`config.mk`:
```
export PLATFORM = ihp-sg13g2
export DESIGN_NAME = mc_control_flat
export DESIGN_NICKNAME = d
export VERILOG_FILES = /design/src/rtl/mc_pkg.sv /design/src/rtl/mc_control_if.sv /design/src/rtl/mc_next_state.sv /design/src/rtl/mc_control.sv /design/src/flat_wrapper.sv
export SDC_FILE = /design/constraint.sdc
export NUM_CORES = 1
export LEC_CHECK = 0
export BUFFER_PORTS_ARGS = -buffer_cell sg13g2_buf_2
export CORE_AREA = 22 22 85 88
export DETAILED_ROUTE_END_ITERATION = 16
export DIE_AREA = 0 0 107 110
export HOLD_SLACK_MARGIN = 0.12
export MAX_ROUTING_LAYER = Metal4
export PLACE_DENSITY = 0.52
export SETUP_SLACK_MARGIN = 0.02
export SLEW_MARGIN = 20
export SYNTH_ARGS = -nofsm -noshare
export SYNTH_HDL_FRONTEND = slang
export SYNTH_HIERARCHICAL = 1
export SYNTH_SLANG_ARGS = --single-unit
```
`constraint.sdc`:
```
create_clock -name clk -period 3.2 [get_ports clk]
set_clock_uncertainty 0.2 [all_clocks]
set_input_delay 0.32 -clock clk [delete_from_list [all_inputs] [get_ports clk]]
set_output_delay 0.32 -clock clk [all_outputs]
set_load 0.03 [all_outputs]
```
`src/rtl/mc_pkg.sv`:
```
// rtl/mc_pkg.sv - shared state, opcode and datapath select codes for the multicycle controller
package mc_pkg;

  localparam logic [3:0] S_FETCH  = 4'd0;
  localparam logic [3:0] S_DECODE = 4'd1;
  localparam logic [3:0] S_MEMADR = 4'd2;
  localparam logic [3:0] S_MEMRD  = 4'd3;
  localparam logic [3:0] S_MEMWB  = 4'd4;
  localparam logic [3:0] S_MEMWR  = 4'd5;
  localparam logic [3:0] S_EXEC   = 4'd6;
  localparam logic [3:0] S_RWB    = 4'd7;
  localparam logic [3:0] S_BRANCH = 4'd8;
  localparam logic [3:0] S_JUMP   = 4'd9;
  localparam logic [3:0] S_IEXEC  = 4'd10;
  localparam logic [3:0] S_IWB    = 4'd11;

  localparam logic [5:0] OP_R    = 6'b000000;
  localparam logic [5:0] OP_LW   = 6'b100011;
  localparam logic [5:0] OP_SW   = 6'b101011;
  localparam logic [5:0] OP_BEQ  = 6'b000100;
  localparam logic [5:0] OP_J    = 6'b000010;
  localparam logic [5:0] OP_ADDI = 6'b001000;
  localparam logic [5:0] OP_ORI  = 6'b001101;

  localparam logic [1:0] ALUOP_ADD   = 2'b00;
  localparam logic [1:0] ALUOP_SUB   = 2'b01;
  localparam logic [1:0] ALUOP_FUNCT = 2'b10;
  localparam logic [1:0] ALUOP_OR    = 2'b11;

  localparam logic [1:0] SRCB_REG    = 2'b00;
  localparam logic [1:0] SRCB_FOUR   = 2'b01;
  localparam logic [1:0] SRCB_IMM    = 2'b10;
  localparam logic [1:0] SRCB_BRANCH = 2'b11;

  localparam logic [1:0] PCSRC_ALU    = 2'b00;
  localparam logic [1:0] PCSRC_ALUOUT = 2'b01;
  localparam logic [1:0] PCSRC_JUMP   = 2'b10;

  function automatic logic is_legal(input logic [5:0] op);
    return (op == OP_R) || (op == OP_LW) || (op == OP_SW) || (op == OP_BEQ) ||
           (op == OP_J) || (op == OP_ADDI) || (op == OP_ORI);
  endfunction

endpackage

```
`src/rtl/mc_control_if.sv`:
```
// rtl/mc_control_if.sv - controller-to-datapath bundle: opcode/ready in, control strobes out
interface mc_control_if;
  logic [5:0] opcode;
  logic       mem_ready;
  logic       pc_write;
  logic       pc_write_cond;
  logic       iord;
  logic       mem_read;
  logic       mem_write;
  logic       ir_write;
  logic       mem_to_reg;
  logic       reg_dst;
  logic       reg_write;
  logic       alu_src_a;
  logic [1:0] alu_src_b;
  logic       zero_ext;
  logic [1:0] pc_source;
  logic [1:0] aluop;
  logic       illegal_op;
  logic [3:0] state;

  modport master (
    input  opcode, mem_ready,
    output pc_write, pc_write_cond, iord, mem_read, mem_write, ir_write,
           mem_to_reg, reg_dst, reg_write, alu_src_a, alu_src_b, zero_ext,
           pc_source, aluop, illegal_op, state
  );

  modport slave (
    output opcode, mem_ready,
    input  pc_write, pc_write_cond, iord, mem_read, mem_write, ir_write,
           mem_to_reg, reg_dst, reg_write, alu_src_a, alu_src_b, zero_ext,
           pc_source, aluop, illegal_op, state
  );
endinterface

```
`src/rtl/mc_next_state.sv`:
```
// rtl/mc_next_state.sv - combinational next-state logic of the multicycle controller
module mc_next_state
  import mc_pkg::*;
(
  input  logic [3:0] state_i,
  input  logic [5:0] opcode_i,
  input  logic       mem_ready_i,
  output logic [3:0] state_d_o
);

  always_comb begin
    state_d_o = S_FETCH;
    case (state_i)
      S_FETCH:  state_d_o = mem_ready_i ? S_DECODE : S_FETCH;
      S_DECODE: begin
        case (opcode_i)
          OP_LW, OP_SW:    state_d_o = S_MEMADR;
          OP_R:            state_d_o = S_EXEC;
          OP_BEQ:          state_d_o = S_BRANCH;
          OP_J:            state_d_o = S_JUMP;
          OP_ADDI, OP_ORI: state_d_o = S_IEXEC;
          default:         state_d_o = S_FETCH;
        endcase
      end
      S_MEMADR: state_d_o = (opcode_i == OP_SW) ? S_MEMWR : S_MEMRD;
      S_MEMRD:  state_d_o = mem_ready_i ? S_MEMWB : S_MEMRD;
      S_MEMWR:  state_d_o = mem_ready_i ? S_FETCH : S_MEMWR;
      S_EXEC:   state_d_o = S_RWB;
      S_IEXEC:  state_d_o = S_IWB;
      // single-cycle terminal states and the unused encodings all return to FETCH
      default:  state_d_o = S_FETCH;
    endcase
  end

endmodule

```
`src/rtl/mc_control.sv`:
```
// rtl/mc_control.sv - multicycle MIPS main control: state register plus output decode
module mc_control
  import mc_pkg::*;
(
  input  logic         clk,
  input  logic         rst,
  mc_control_if.master bus
);

  logic [3:0] state_q;
  logic [3:0] state_d;

  mc_next_state u_next_state (
    .state_i     (state_q),
    .opcode_i    (bus.opcode),
    .mem_ready_i (bus.mem_ready),
    .state_d_o   (state_d)
  );

  always_ff @(posedge clk) begin
    if (rst) state_q <= S_FETCH;
    else     state_q <= state_d;
  end

  // Reset masks every output in the same cycle so an in-flight write is dropped at once.
  always_comb begin
    bus.pc_write      = 1'b0;
    bus.pc_write_cond = 1'b0;
    bus.iord          = 1'b0;
    bus.mem_read      = 1'b0;
    bus.mem_write     = 1'b0;
    bus.ir_write      = 1'b0;
    bus.mem_to_reg    = 1'b0;
    bus.reg_dst       = 1'b0;
    bus.reg_write     = 1'b0;
    bus.alu_src_a     = 1'b0;
    bus.alu_src_b     = SRCB_REG;
    bus.zero_ext      = 1'b0;
    bus.pc_source     = PCSRC_ALU;
    bus.aluop         = ALUOP_ADD;
    bus.illegal_op    = 1'b0;
    bus.state         = 4'd0;
    if (!rst) begin
      bus.state = state_q;
      case (state_q)
        S_FETCH: begin
          bus.mem_read  = 1'b1;
          bus.alu_src_b = SRCB_FOUR;
          bus.ir_write  = bus.mem_ready;
          bus.pc_write  = bus.mem_ready;
        end
        S_DECODE: begin
          bus.alu_src_b  = SRCB_BRANCH;
          bus.illegal_op = !is_legal(bus.opcode);
        end
        S_MEMADR: begin
          bus.alu_src_a = 1'b1;
          bus.alu_src_b = SRCB_IMM;
        end
        S_MEMRD: begin
          bus.mem_read = 1'b1;
          bus.iord     = 1'b1;
        end
        S_MEMWB: begin
          bus.reg_write  = 1'b1;
          bus.mem_to_reg = 1'b1;
        end
        S_MEMWR: begin
          bus.mem_write = 1'b1;
          bus.iord      = 1'b1;
        end
        S_EXEC: begin
          bus.alu_src_a = 1'b1;
          bus.aluop     = ALUOP_FUNCT;
        end
        S_RWB: begin
          bus.reg_write = 1'b1;
          bus.reg_dst   = 1'b1;
        end
        S_BRANCH: begin
          bus.alu_src_a     = 1'b1;
          bus.aluop         = ALUOP_SUB;
          bus.pc_write_cond = 1'b1;
          bus.pc_source     = PCSRC_ALUOUT;
        end
        S_JUMP: begin
          bus.pc_write  = 1'b1;
          bus.pc_source = PCSRC_JUMP;
        end
        S_IEXEC: begin
          bus.alu_src_a = 1'b1;
          bus.alu_src_b = SRCB_IMM;
          bus.aluop     = (bus.opcode == OP_ORI) ? ALUOP_OR : ALUOP_ADD;
          bus.zero_ext  = (bus.opcode == OP_ORI);
        end
        S_IWB: begin
          bus.reg_write = 1'b1;
        end
        default: ;
      endcase
    end
  end

endmodule

```
`src/flat_wrapper.sv`:
```
// flat-port wrapper written by rule: the top's interface ports become plain ports
module mc_control_flat import mc_pkg::*;
  (clk, rst, bus_opcode, bus_mem_ready, bus_pc_write, bus_pc_write_cond, bus_iord, bus_mem_read, bus_mem_write, bus_ir_write, bus_mem_to_reg, bus_reg_dst, bus_reg_write, bus_alu_src_a, bus_alu_src_b, bus_zero_ext, bus_pc_source, bus_aluop, bus_illegal_op, bus_state);
  mc_control_if bus_i ();
  input  logic clk;
  input  logic rst;
  input wire logic [$bits(bus_i.opcode)-1:0] bus_opcode;
  input wire logic [$bits(bus_i.mem_ready)-1:0] bus_mem_ready;
  output wire logic [$bits(bus_i.pc_write)-1:0] bus_pc_write;
  output wire logic [$bits(bus_i.pc_write_cond)-1:0] bus_pc_write_cond;
  output wire logic [$bits(bus_i.iord)-1:0] bus_iord;
  output wire logic [$bits(bus_i.mem_read)-1:0] bus_mem_read;
  output wire logic [$bits(bus_i.mem_write)-1:0] bus_mem_write;
  output wire logic [$bits(bus_i.ir_write)-1:0] bus_ir_write;
  output wire logic [$bits(bus_i.mem_to_reg)-1:0] bus_mem_to_reg;
  output wire logic [$bits(bus_i.reg_dst)-1:0] bus_reg_dst;
  output wire logic [$bits(bus_i.reg_write)-1:0] bus_reg_write;
  output wire logic [$bits(bus_i.alu_src_a)-1:0] bus_alu_src_a;
  output wire logic [$bits(bus_i.alu_src_b)-1:0] bus_alu_src_b;
  output wire logic [$bits(bus_i.zero_ext)-1:0] bus_zero_ext;
  output wire logic [$bits(bus_i.pc_source)-1:0] bus_pc_source;
  output wire logic [$bits(bus_i.aluop)-1:0] bus_aluop;
  output wire logic [$bits(bus_i.illegal_op)-1:0] bus_illegal_op;
  output wire logic [$bits(bus_i.state)-1:0] bus_state;
  assign bus_i.opcode = bus_opcode;
  assign bus_i.mem_ready = bus_mem_ready;
  assign bus_pc_write = bus_i.pc_write;
  assign bus_pc_write_cond = bus_i.pc_write_cond;
  assign bus_iord = bus_i.iord;
  assign bus_mem_read = bus_i.mem_read;
  assign bus_mem_write = bus_i.mem_write;
  assign bus_ir_write = bus_i.ir_write;
  assign bus_mem_to_reg = bus_i.mem_to_reg;
  assign bus_reg_dst = bus_i.reg_dst;
  assign bus_reg_write = bus_i.reg_write;
  assign bus_alu_src_a = bus_i.alu_src_a;
  assign bus_alu_src_b = bus_i.alu_src_b;
  assign bus_zero_ext = bus_i.zero_ext;
  assign bus_pc_source = bus_i.pc_source;
  assign bus_aluop = bus_i.aluop;
  assign bus_illegal_op = bus_i.illegal_op;
  assign bus_state = bus_i.state;
  mc_control u_core (.clk(clk), .rst(rst), .bus(bus_i));
endmodule
```
## After elaboration in Yosys (flattened, before gate mapping)

Index checks and enable logic that the tools add are counted.

| operators by class | value |
|---|---|
| equal/unequal tests | 17 |
| mux-type cells | 38 |
| reduce and logical (&&, ||, !) cells | 16 |

Operators by type and width:

| kind | number |
|---|---|
| 4-bit case mux with 7 select lines | 1 |
| 1-bit two-way mux | 24 |
| 4-bit case mux with 5 select lines | 1 |
| 4-bit by 3-bit equality test with 1-bit output (second input constant) | 4 |
| 4-bit equality test (second input constant) | 4 |
| 6-bit by 4-bit equality test with 1-bit output (second input constant) | 2 |
| 6-bit equality test (second input constant) | 2 |
| 2-bit case mux with 3 select lines | 2 |
| 2-bit OR reduction | 5 |
| 3-bit two-way mux | 3 |
| 4-bit by 2-bit equality test with 1-bit output (second input constant) | 2 |
| 2-bit two-way mux | 4 |
| 6-bit by 2-bit equality test with 1-bit output (second input constant) | 1 |
| 6-bit by 3-bit equality test with 1-bit output (second input constant) | 1 |
| 6-bit logical NOT | 1 |
| 1-bit logical OR | 6 |
| 4-bit by 1-bit equality test with 1-bit output (second input constant) | 1 |
| 4-bit logical NOT | 1 |
| 4-bit two-way mux | 1 |
| 2-bit case mux with 2 select lines | 1 |
| 4-bit OR reduction | 1 |
| 3-bit OR reduction | 1 |
| 1-bit case mux with 2 select lines | 1 |
| 1-bit logical NOT | 1 |

| word-level totals | value |
|---|---|
| register bits | 4 |
| input bits | 9 |
| output and inout bits | 22 |

## Logic depth before layout (Yosys ltp)

Gate-level depths: netlist of the first run.

| depth | value |
|---|---|
| depth in word-level cells | 10 |
| mapped depth | 5 |

## By module

The synthesis of the first run kept the hierarchy.

By module, submodules not included:

| module | instances | cells each | area an instance (um^2) | sequential area each (um^2) |
|---|---|---|---|---|
| mc_control | 1 | 67 | 800.2 | 196.0 |
| mc_next_state | 1 | 50 | 495.3 | 0.0 |

## Least setup slack after synthesis of the first run

OpenSTA, ideal clock, no wires.

| timing path | value |
|---|---|
| kind | input -> output |
| from | input port rst |
| to | output port bus_pc_source[0] |
| arrival | 1.324 ns |
| setup slack | 1.356 ns |
| cell stages on the path | 4 |
| cells stage by stage | buf_2 > buf_1 > nor4_1 > buf_1 |

| on the way | value |
|---|---|
| longest elaborated chain between the ends | 1 |

Ends and longest elaborated chain:

| item | RTL line | text |
|---|---|---|
| start, declared | flat_wrapper.sv:6 | `input logic rst;` |
| 2-bit two-way mux | mc_control.sv:43 | `if (!rst) begin` |
| end, declared | flat_wrapper.sv:21 | `output wire logic [$bits(bus_i.pc_source)-1:0] bus_pc_source;` |

Every way passes these cells.

## Worst setup path after layout of the first run

| timing path | value |
|---|---|
| from | register u_core.state_q[3] |
| to | output port bus_aluop[1] |

| on the way | value |
|---|---|
| longest elaborated chain between the ends | 3 |
| elaborated cells on any way between the ends | 5 |
| those cells by class | eq/ne (3); mux (2) |

Ends and longest elaborated chain:

| item | RTL line | text |
|---|---|---|
| start, declared | mc_control.sv:10 | `logic [3:0] state_q;` |
| start signal, assigned | mc_control.sv:22 | `else state_q <= state_d;` |
| 4-bit equality test / 4-bit by 3-bit equality test with 1-bit output (equally long branches) | mc_control.sv:45 | `case (state_q)` |
| 2-bit case mux with 3 select lines (*) | mc_control.sv:45 |  |
| 2-bit two-way mux (*) | mc_control.sv:43 |  |
| end, declared | flat_wrapper.sv:22 | `output wire logic [$bits(bus_i.aluop)-1:0] bus_aluop;` |

Mark *: on every way between the ends. The rest lies on a longest branch, timed or not.

==> results of run 1 <==
-- placed cells by master, fill, tap and decap left out, types with 2 or more instances in the layout --
cell type   n
nor2b_2     2
tiehi       4
nor2_1     14
inv_1       9
nand4_1     4
nor4_2      3
dfrbpq_1    4
and2_1      3
a21oi_1     9
buf_1      11
nor4_1      9
nor3_1      8
nand2_1     4
nand3_1     2
nand2b_1    8
xnor2_1     3
or3_1       3
and3_1      4
buf_2      33
o21ai_1     6
nor2b_1     8
-- worst reg2reg max path, stage delays in order, from the launching register on --
cell,delay (ps)
dfrbpq_1,230
buf_1,160
buf_1,210
nand2b_1,140
o21ai_1,80
o21ai_1,110
nand3_1,100
nor2b_1,80
-- cell type report --
class / count / area (µm²) / area share (%)
tie: 4 / 29.0 / 1.77
sequential: 4 / 196 / 11.9
clock buffer: 3 / 27.2 / 1.66
multi-input combinational: 97 / 991 / 60.3
timing repair buffer: 41 / 352 / 21.4
inverter: 9 / 49.0 / 2.98
-- routing by layer --
metal / GRT usage [%] / up-vias / wire [µm]
Metal4: 0 / 0 / 41
Metal2: 11.7 / 396 / 2040
Metal1: - / 491 / -
Metal5: - / - / 0
Metal3: 5.38 / 13 / 1350
-- worst min-delay path by stage --
stage                                             from                           end  slack (ps)  depth (start not counted)
after floorplan           u_core/state_q[0]$_SDFF_PP0_  u_core/state_q[2]$_SDFF_PP0_         250                          3
after global placement    u_core/state_q[3]$_SDFF_PP0_  u_core/state_q[0]$_SDFF_PP0_         270                          2
after detailed placement  u_core/state_q[3]$_SDFF_PP0_  u_core/state_q[0]$_SDFF_PP0_         270                          2
after CTS                                          rst  u_core/state_q[3]$_SDFF_PP0_         150                          2
after global routing                               rst  u_core/state_q[0]$_SDFF_PP0_         160                          2
final                                              rst  u_core/state_q[3]$_SDFF_PP0_         150                          2
-- stage by stage --
step,area [µm²],instances,power (W),util [%]
5_1_grt,1640,158,0.000152,40.7
3_3_place_gp,1620,155,0.000114,40.0
2_1_floorplan,1320,120,0.0000973,-
6_report,1640,158,0.000145,40.7
4_1_cts,1640,158,0.000146,40.7
3_5_place_dp,1620,155,0.000114,40.0
-- power groups by stage --
stage	Clock [W]	Combinational, W	Sequential, W
after floorplan	0	0.0000261	0.0000712
after global placement	0	0.0000431	0.0000711
after detailed placement	0	0.0000432	0.0000710
after CTS	0.0000320	0.0000433	0.0000704
after global routing	0.0000343	0.0000473	0.0000705
final	0.0000317	0.0000432	0.0000704
-- cell usage after synthesis --
master and count:
nand3_1 2, buf_1 4, nor2b_2 2, a21o_1 1, nor4_1 9, a221oi_1 1, inv_1 9, or4_1 1
tiehi 1, nor2_2 1, nand2b_1 8, and2_1 3, nor3_1 8, nand4_1 4, nor4_2 3, a21oi_1 9
nor2b_1 8, o21ai_1 6, dfrbpq_1 4, buf_2 1, and3_1 4, nand3b_1 1, or3_1 3, buf_4 1
nor3_2 1, xnor2_1 3, nand2_1 4, nor2_1 14, xor2_1 1
-- cells by family after synthesis --
family / synth area share, %
AND/OR/NAND/NOR: 59.4
AO/OA/AOI/OAI: 12.6
buffers and inverters: 7.84
XOR/XNOR: 4.48
flip-flops: 15.1
other: 0.560
==> metrics.md, run 1 <==
| Metric | Value |
|---|---|
| Setup Slack @ Placement | 1550 ps |
| Area Overhead vs Synth | 26.9% |
| R2r endpoint | u_core/state_q[2]$_SDFF_PP0_ |
| Crit Path Max Fanout | 8 |
| Setup violators final | 0 |
| Global-route wire length before repair | between 5 and 6 mm |
| Worst-Margin Slew | between 200 and 250 ps |
| Power Density | slightly below 90 nW/µm² |
| Yosys cell types | 29 |
| Fin Setup TNS | 0 ps |
| IO buf count | 30 |
| Final min period | roughly 1800 ps |
| Number of CTS-inserted buffers | 3 |
| Crit path buffers/inverters | 2 |
| Clock group share of total power | 21.8% |
| Relative slew slack | 91.6% |
| Initial Utilization | 32.1% |
| Router iterations before antenna repair | 4 |
| Worst VDD drop | 411 µV |
| P_sw | around 0.000041 W |
| Post-CTS setup buffer count | 0 |
| Yosys reg bits | 4 |
| Hpwl dp | approximately 2.8 mm |
| Avg Cell Area, Syn | roughly 11 µm² |
| RSZ-0062 raised after global routing | false |
| Switching share of power | 28.0% |
| Mapped cell area | about 1300 µm² |
| Clock root cell | buf_2 |
| CTS clock-pin slew for the worst setup and hold paths | approximately 30 ps |
| Initial antenna violation count | 0 |
| Maximum operating frequency | between 0.5 and 0.6 GHz |
| CP startpoint | u_core/state_q[3]$_SDFF_PP0_ |
| Worst setup EP type | output port |
| Cells on worst reg2reg path | 7 |
| GR Util All Layers | 5.66% |
| CTS Buffer Depth | 2 |
| HP Class | primary input to flop |
| Top reg by flops | u_core/state_q |
| Fillers | roughly 280 |
| CP startpoint kind | flop |
| WL per Instance | approximately 22 µm |
| Worst Path Required | around 2700 ps |
| Yosys warns | 5 |
| Crit Path Category | flop to output port |
| Static Leakage | 154 nW |
| Die width | between 100 and 150 µm |
| Largest register FFs | 4 |
| Die area | 11800 µm² |
| Via count | 900 |
| Biggest regs | u_core/state_q (4) |
| Vias/cell | around 5.7 |
| Aggregate routed wire length | ~3.4 mm |
| Die Span Y | ~110 µm |
| Sequential share of power | 48.4% |
| FP Rows | 17 |
| Final ANT Viol Nets | 0 |
| DRC viols | 0 |
| Worst reg-to-reg setup slack | about 1800 ps |
| Vias in the first global route | just under 900 |
| Final Slew Violations | 0 |
| Internal power | around 0.00010 W |
| MaxCap Viol Count | 0 |
| CP peak stage delay | between 200 and 300 ps |
| Crit path depth | 5 |
| Core area | between 4000 and 5000 µm² |
| Final #Nets | 169 |
| Comb pwr share | between 20% and 30% |
| Skew-Pair Late Insertion Delay | around 140 ps |
| Period utilization | between 50% and 60% |
| Slowest CP cell | dfrbpq_1 |
| N_diodes | 0 |
| Worst-path cell chain | buf_1, nand2b_1, o21ai_1, and3_1, buf_2 |
| Post-synth top area cell | dfrbpq_1 |
| Status | finished clean |
| Arrival @ worst endpoint | around 1200 ps |
| Synth area leaders | dfrbpq_1 (15%), nor2_1 (7.8%), nor4_1 (7.6%) |
| Cts repair resizes | 0 |
| Largest net degree at the start of global routing | 9 |
| GRT overflow | 0 |
| Synth top area share | between 10% and 20% |
| Layout cell share with drive strength beyond 1 | between 20 and 30% |
| Worst R2R Start | u_core/state_q[2]$_SDFF_PP0_ |
| CTS H-tree lvls | 1 |
| # IOs | 31 |
| TritonCTS sink count | 4 |
| CTS tree | built |
| Final Wtd Congestion | between 0.6 and 0.7 |
| Well Taps | 0 |
| Setup crit end | bus_aluop[1] |
| Worst setup margin | between 1000 and 1500 ps |
| Sequential area share after synthesis | between 10% and 20% |
| Cts hold-fix bufs | 0 |
| Final hold slack | between 150 and 200 ps |
| Cells after synthesis | 117 |
| Crit-path leading delay family | simple AND/OR/NAND/NOR gates |
| DR iter-0 viols | 44 |
| Max-fanout violation count | 0 |
| Hold Vio Cnt, Final | 0 |
No activity file was read; power rests on OpenSTA's default activity.
==> inputs of run 2 (changes only) <==
ABC_AREA = 1   (was unset)
PLACE_DENSITY = 0.54   (was 0.52)
clock period = 1.6 ns   (was 3.2 ns; I/O delays follow)
==> metrics.md, run 2 <==
| Metric | Value |
|---|---|
| Status | finished clean |
| Die width | 107 µm (unchanged) |
| Worst reg-to-reg setup slack | 460 ps (-1320 ps) |
| CTS H-tree lvls | 1 (unchanged) |
| Initial Utilization | 32.2% (+0.18 points) |
| Largest net degree at the start of global routing | 9 (unchanged) |
| Cells on worst reg2reg path | 6 (-1) |
| CTS clock-pin slew for the worst setup and hold paths | 30 ps (about the same) |
| Sequential area share after synthesis | 15.0% (-0.084 points) |
| Well Taps | 0 (unchanged) |
| Vias/cell | 5.02 (-12%) |
| Utilization after layout | 40.0% (-0.67 points) |
| Most frequent cells in the layout | buf_2 (33), nand2_1 (32), nor2_1 (24) |
| Final Wtd Congestion | 0.616 (-3.2%) |
| Largest register FFs | 4 (unchanged) |
| Ys flop type | dfrbpq_1 |
| Destination of the worst hold path | u_core/state_q[1]$_SDFF_PP0_ |
| CTS Buffer Depth | 2 (unchanged) |
| Crit Path Category | flop to output port |
| Worst VDD drop | 2320 µV (+460%) |
| Synth area leaders | nand2_1 (18%), dfrbpq_1 (15%), nor2_1 (13%) |
| Clock root cell | buf_2 |
| N_diodes | 0 (unchanged) |
| Static Leakage | 153 nW (-0.64%) |
| CTS tree | built |
| Mapped cell area | 1300 µm² (+0.56%) |
| Crit Path Max Fanout | 5 (-3) |
| Commonest non-fill, non-tap cell in the layout | buf_2 |
| Cts repair resizes | 0 (unchanged) |
| Maximum operating frequency | between 0.7 and 0.8 GHz |
| R2r endpoint | u_core/state_q[0]$_SDFF_PP0_ |
| Final ANT Viol Nets | 0 (unchanged) |
| WL per Instance | 18.5 µm (-15%) |
| Vias in the first global route | 873 (+0.11%) |
| Worst Hold Depth | 3 (+1) |
| Period utilization | around 87% |
| Avg Cell Area, Syn | 9.37 µm² (-15%) |
| Crit path depth | 6 (+1) |
| Die Span Y | 110 µm (unchanged) |
| Via count | 878 (-2.4%) |
| Worst-Margin Slew | 205 ps (-4.59 ps) |
| Cts hold-fix bufs | 0 (unchanged) |
| Crit path buffers/inverters | 1 (-1) |
| Crit-path leading delay family | simple AND/OR/NAND/NOR gates |
| Core area | 4040 µm² (unchanged) |
| Worst setup EP type | output port |
| Aggregate routed wire length | 3.24 mm (-5.3%) |
| Fillers | 293 (+5.8%) |
| Skew-Pair Late Insertion Delay | 130 ps (about the same) |
| CP startpoint kind | flop |
| Die area | 11800 µm² (unchanged) |
| Top reg by flops | u_core/state_q |
| Post-CTS setup buffer count | 0 (unchanged) |
| CP startpoint | u_core/state_q[2]$_SDFF_PP0_ |
| FP Rows | 17 (unchanged) |
| Max-fanout violation count | 0 (unchanged) |
| Synth cell count leaders | nand2_1 (32), nor2_1 (24), inv_1 (19) |
| Slowest CP cell | dfrbpq_1 |
| Worst Path Required | 1240 ps (-1440 ps) |
| GR Util All Layers | 5.34% (-0.32 points) |
| Setup violators final | 0 (unchanged) |
| Number of CTS-inserted buffers | 3 (unchanged) |
| Area Overhead vs Synth | 24.1% |
| Initial antenna violation count | 0 (unchanged) |
| Hold_sp | rst |
| Synth top area share | 17.8% (+2.7 points) |
| Power Density | 185 nW/µm² (+110%) |
| Global-route wire length before repair | 5.12 mm (-5.6%) |
| DRC viols | 0 (unchanged) |
| TritonCTS sink count | 4 (unchanged) |
| DR iter-0 viols | 63 (+43%) |
| CP peak stage delay | 270 ps (about the same) |
| Yosys warns | 5 (unchanged) |
| Cells after synthesis | 139 (+19%) |
| HP Class | primary input to flop |
| Final Slew Violations | 0 (unchanged) |
| Biggest regs | u_core/state_q (4) |
| IO buf count | 30 (unchanged) |
| Final min period | approximately 1400 ps |
| Final #Nets | 186 (+10%) |
| Layout cell share with drive strength beyond 1 | 29.1% (+3.8 points) |
| Arrival @ worst endpoint | 1040 ps (-190 ps) |
| # IOs | 31 (unchanged) |
| Most common cell in the netlist | nand2_1 |
| GRT overflow | 0 (unchanged) |
| RSZ-0062 raised after global routing | false |
| Worst R2R Start | u_core/state_q[2]$_SDFF_PP0_ |
| Yosys reg bits | 4 (unchanged) |
| Yosys cell types | 22 (-24%) |
| Hold Vio Cnt, Final | 0 (unchanged) |
| Fin Setup TNS | 0 ps (unchanged) |
| Router iterations before antenna repair | 4 (unchanged) |
| MaxCap Viol Count | 0 (unchanged) |
| Hpwl dp | 2.79 mm (-0.86%) |
| Relative slew slack | 91.8% (+0.18 points) |
| Worst-path cell chain | nor2_2, nand2_2, nor2_1, nand2_1, a21oi_1, buf_2 |
| Post-synth top area cell | nand2_1 |
-- run 2: changes by cell type after synthesis, moves of 4 or more --
cell,previous run,this run
a21oi_1,9,5
and3_1,4,0
inv_1,9,19
nand2_1,4,32
nand2_2,0,4
nand3_1,2,10
nand4_1,4,0
nor2_1,14,24
nor2_2,1,5
nor2b_1,8,4
nor4_1,9,0
-- run 2: layout make-up --
class | instances | area [µm²] | area share [%]
multi-input combinational | 106 | 902 | 55.8
clock buffer | 3 | 27.2 | 1.68
timing repair buffer | 32 | 287 | 17.7
sequential | 4 | 196 | 12.1
inverter | 26 | 176 | 10.9
tie | 4 | 29.0 | 1.80
-- run 2: cells by family (layout without fill, tap and decap cells) --
kind of cell | after synthesis | count (layout) | synth area share, %
AOI/OAI and AO/OA | 9 | 9 | 6.55
DFF | 4 | 4 | 15.0
and+or+nand+nor | 97 | 97 | 62.7
other | 1 | 4 | 0.557
buffers and inverters | 28 | 61 | 15.2
-- run 2: per-stage QoR --
step,hold WS [ps],worst slack (ps),std cells,instance area [µm²],power (W)
final,173,201,175,1620,0.000299
after global routing,209,151,175,1620,0.000315
after CTS,181,217,175,1620,0.000300
after detailed placement,321,367,172,1590,0.000239
after global placement,322,374,172,1590,0.000237
after floorplan,113,387,142,1320,0.000204
-- run 2: worst max path at each step --
stage	endpoint
2_1_floorplan	bus_iord
3_3_place_gp	bus_illegal_op
3_5_place_dp	bus_illegal_op
4_1_cts	bus_illegal_op
5_1_grt	bus_illegal_op
6_report	bus_illegal_op
-- run 2: routing by layer --
layer,vias to the layer above,wire length (µm),track usage [%]
Metal5,-,0,-
Metal4,0,40,0
Metal3,13,1390,5.19
Metal2,371,1820,10.9
Metal1,494,-,-
-- run 2: worst min-delay path: cells and delay by family --
family,cells,cell delay [ps]
buf+inv,2,260
simple gates,1,50
-- run 2: report_power, final --
part / switching [W] / internal, W / total, W
Clock: 0.0000246 / 0.0000365 / 0.0000612
Sequential: 0.00000512 / 0.000140 / 0.000145
Combinational: 0.0000580 / 0.0000346 / 0.0000926
Total: 0.0000877 / 0.000211 / 0.000299
==> inputs of run 3 (changes only) <==
ABC_AREA = 0   (was 1)
==> metrics.md, run 3 (synthesized netlist as in run 1, its figures left out) <==
| Metric | Value |
|---|---|
| Status | finished clean |
| Core area | 4040 µm² (unchanged) |
| Static Leakage | 148 nW (-3.0%) |
| CP peak stage delay | 230 ps (-40 ps) |
| Worst Path Required | 1240 ps (about the same) |
| Tot Pwr | 0.000290 W (-3.0%) |
| CTS Buffer Depth | 2 (unchanged) |
| GR Util All Layers | 6.00% (+0.66 points) |
| Vias/cell | 5.82 (+16%) |
| Hold Vio Cnt, Final | 0 (unchanged) |
| Crit-path leading delay family | buffers and inverters |
| CTS clock-pin slew for the worst setup and hold paths | 30 ps (about the same) |
| Initial antenna violation count | 0 (unchanged) |
| Worst setup EP type | output port |
| CP startpoint | u_core/state_q[0]$_SDFF_PP0_ |
| Clock root cell | buf_2 |
| Final min period | 1420 ps (+18.6 ps) |
| CTS H-tree lvls | 1 (unchanged) |
| Aggregate routed wire length | 3.52 mm (+8.4%) |
| IO buf count | 30 (unchanged) |
| Final hold slack | 199 ps (+26.0 ps) |
| Area Overhead vs Synth | 31.8% |
| Most frequent cells in the layout | buf_2 (33), buf_1 (16), nor2_1 (14) |
| Crit Path Category | flop to output port |
| Top reg by flops | u_core/state_q |
| Relative slew slack | 91.2% (-0.65 points) |
| Die Span Y | 110 µm (unchanged) |
| Initial Utilization | 32.1% (-0.18 points) |
| RSZ-0062 raised after global routing | false |
| # IOs | 31 (unchanged) |
| Power Density | 170 nW/µm² (-8.2%) |
| Die width | 107 µm (unchanged) |
| FP Rows | 17 (unchanged) |
| Max-fanout violation count | 0 (unchanged) |
| TritonCTS sink count | 4 (unchanged) |
| Worst-Margin Slew | 222 ps (+16.3 ps) |
| Layout cell share with drive strength beyond 1 | 25.0% (-4.1 points) |
| CTS tree | built |
| Vias in the first global route | 987 (+13%) |
| CP startpoint kind | flop |
| Die area | 11800 µm² (unchanged) |
| Final #Nets | 175 (-5.9%) |
| Skew-Pair Late Insertion Delay | 130 ps (about the same) |
| WL per Instance | 21.4 µm (+16%) |
| Crit path buffers/inverters | 3 (+2) |
| Biggest regs | u_core/state_q (4) |
| Router iterations before antenna repair | 4 (unchanged) |
| Final Slew Violations | 0 (unchanged) |
| Hpwl dp | 2.98 mm (+6.9%) |
| Crit Path Max Fanout | 7 (+2) |
| GRT overflow | 0 (unchanged) |
| MaxCap Viol Count | 0 (unchanged) |
| Fin Setup TNS | 0 ps (unchanged) |
| Maximum operating frequency | 0.705 GHz (-1.3%) |
| DR iter-0 viols | 58 (-7.9%) |
| Arrival @ worst endpoint | 1060 ps (+20 ps) |
| Post-CTS setup buffer count | 0 (unchanged) |
| Hold_sp | bus_opcode[3] |
| Worst-path cell chain | buf_1, buf_1, or3_1, a21oi_1, buf_2 |
| Via count | 955 (+8.8%) |
| Period utilization | 88.6% (+1.2 points) |
| Slowest CP cell | dfrbpq_1 |
| Number of CTS-inserted buffers | 3 (unchanged) |
| Largest net degree at the start of global routing | 9 (unchanged) |
| HP Class | primary input to flop |
| Commonest non-fill, non-tap cell in the layout | buf_2 |
| DRC viols | 0 (unchanged) |
| Well Taps | 0 (unchanged) |
| Worst R2R Start | u_core/state_q[2]$_SDFF_PP0_ |
| Setup violators final | 0 (unchanged) |
| Final ANT Viol Nets | 0 (unchanged) |
| N_diodes | 0 (unchanged) |
| Largest register FFs | 4 (unchanged) |
| Global-route wire length before repair | 5.82 mm (+14%) |
| Final Wtd Congestion | 0.636 (+3.2%) |
| Fillers | 282 (-3.8%) |
| Most frequent CP cell | buf_1 |
| Multi-input logic area | 1000 µm² (+11%) |
| FF+latch area | 196 µm² (unchanged) |
| Worst VDD drop | 976 µV (-58%) |
run 3: worst min-delay path: cells and delay by family:
family / cells / cell delay [ps]
simple gates: 3 / 200
buf+inv: 2 / 140
run 3: where the power goes:
| group | switching [W] | total [W] | internal, W |
|---|---|---|---|
| clock network | 0.0000220 | 0.0000586 | 0.0000365 |
| logic | 0.0000536 | 0.0000902 | 0.0000366 |
| registers | 0.00000270 | 0.000141 | 0.000138 |
| total | 0.0000783 | 0.000290 | 0.000211 |
run 3: what timing repair did:
item | in CTS | in global routing
setup endpoints to repair | 0 | 0
gates resized for setup | 0 | 0
hold endpoints to repair | 4 | 0
hold buffers | 1 | 0
run 3: per-layer routing:
layer	routed length, µm	up-vias	GRT usage (%)
Metal4	29	0	0
Metal3	1400	14	6.37
Metal2	2090	439	11.5
Metal5	0	-	-
Metal1	-	502	-
run 3: cell type report:
cell class,instances,area share [%]
tie,4,1.70
multi-input combinational,97,58.7
timing repair buffer,47,23.7
inverter,9,2.87
clock buffer,3,1.59
sequential,4,11.5
run 3: path summary, 6_finish.rpt:
| check | endpoint | slack [ps] | cells past startpoint |
|---|---|---|---|
| worst max-delay path | bus_reg_write | 180 | 5 |
| worst min-delay path | u_core/state_q[2]$_SDFF_PP0_ | 200 | 5 |
| worst max register to register | u_core/state_q[0]$_SDFF_PP0_ | 330 | 6 |
| worst min register to register | u_core/state_q[0]$_SDFF_PP0_ | 240 | 2 |
run 3: metrics by stage:
stage	utilization, %	cells	setup WS [ps]	instance area [µm²]
final	42.3	164	182	1710
after global routing	42.3	164	104	1710
after CTS	42.3	164	176	1710
after detailed placement	41.2	160	286	1660
after global placement	41.2	160	304	1660
after floorplan	-	120	206	1330
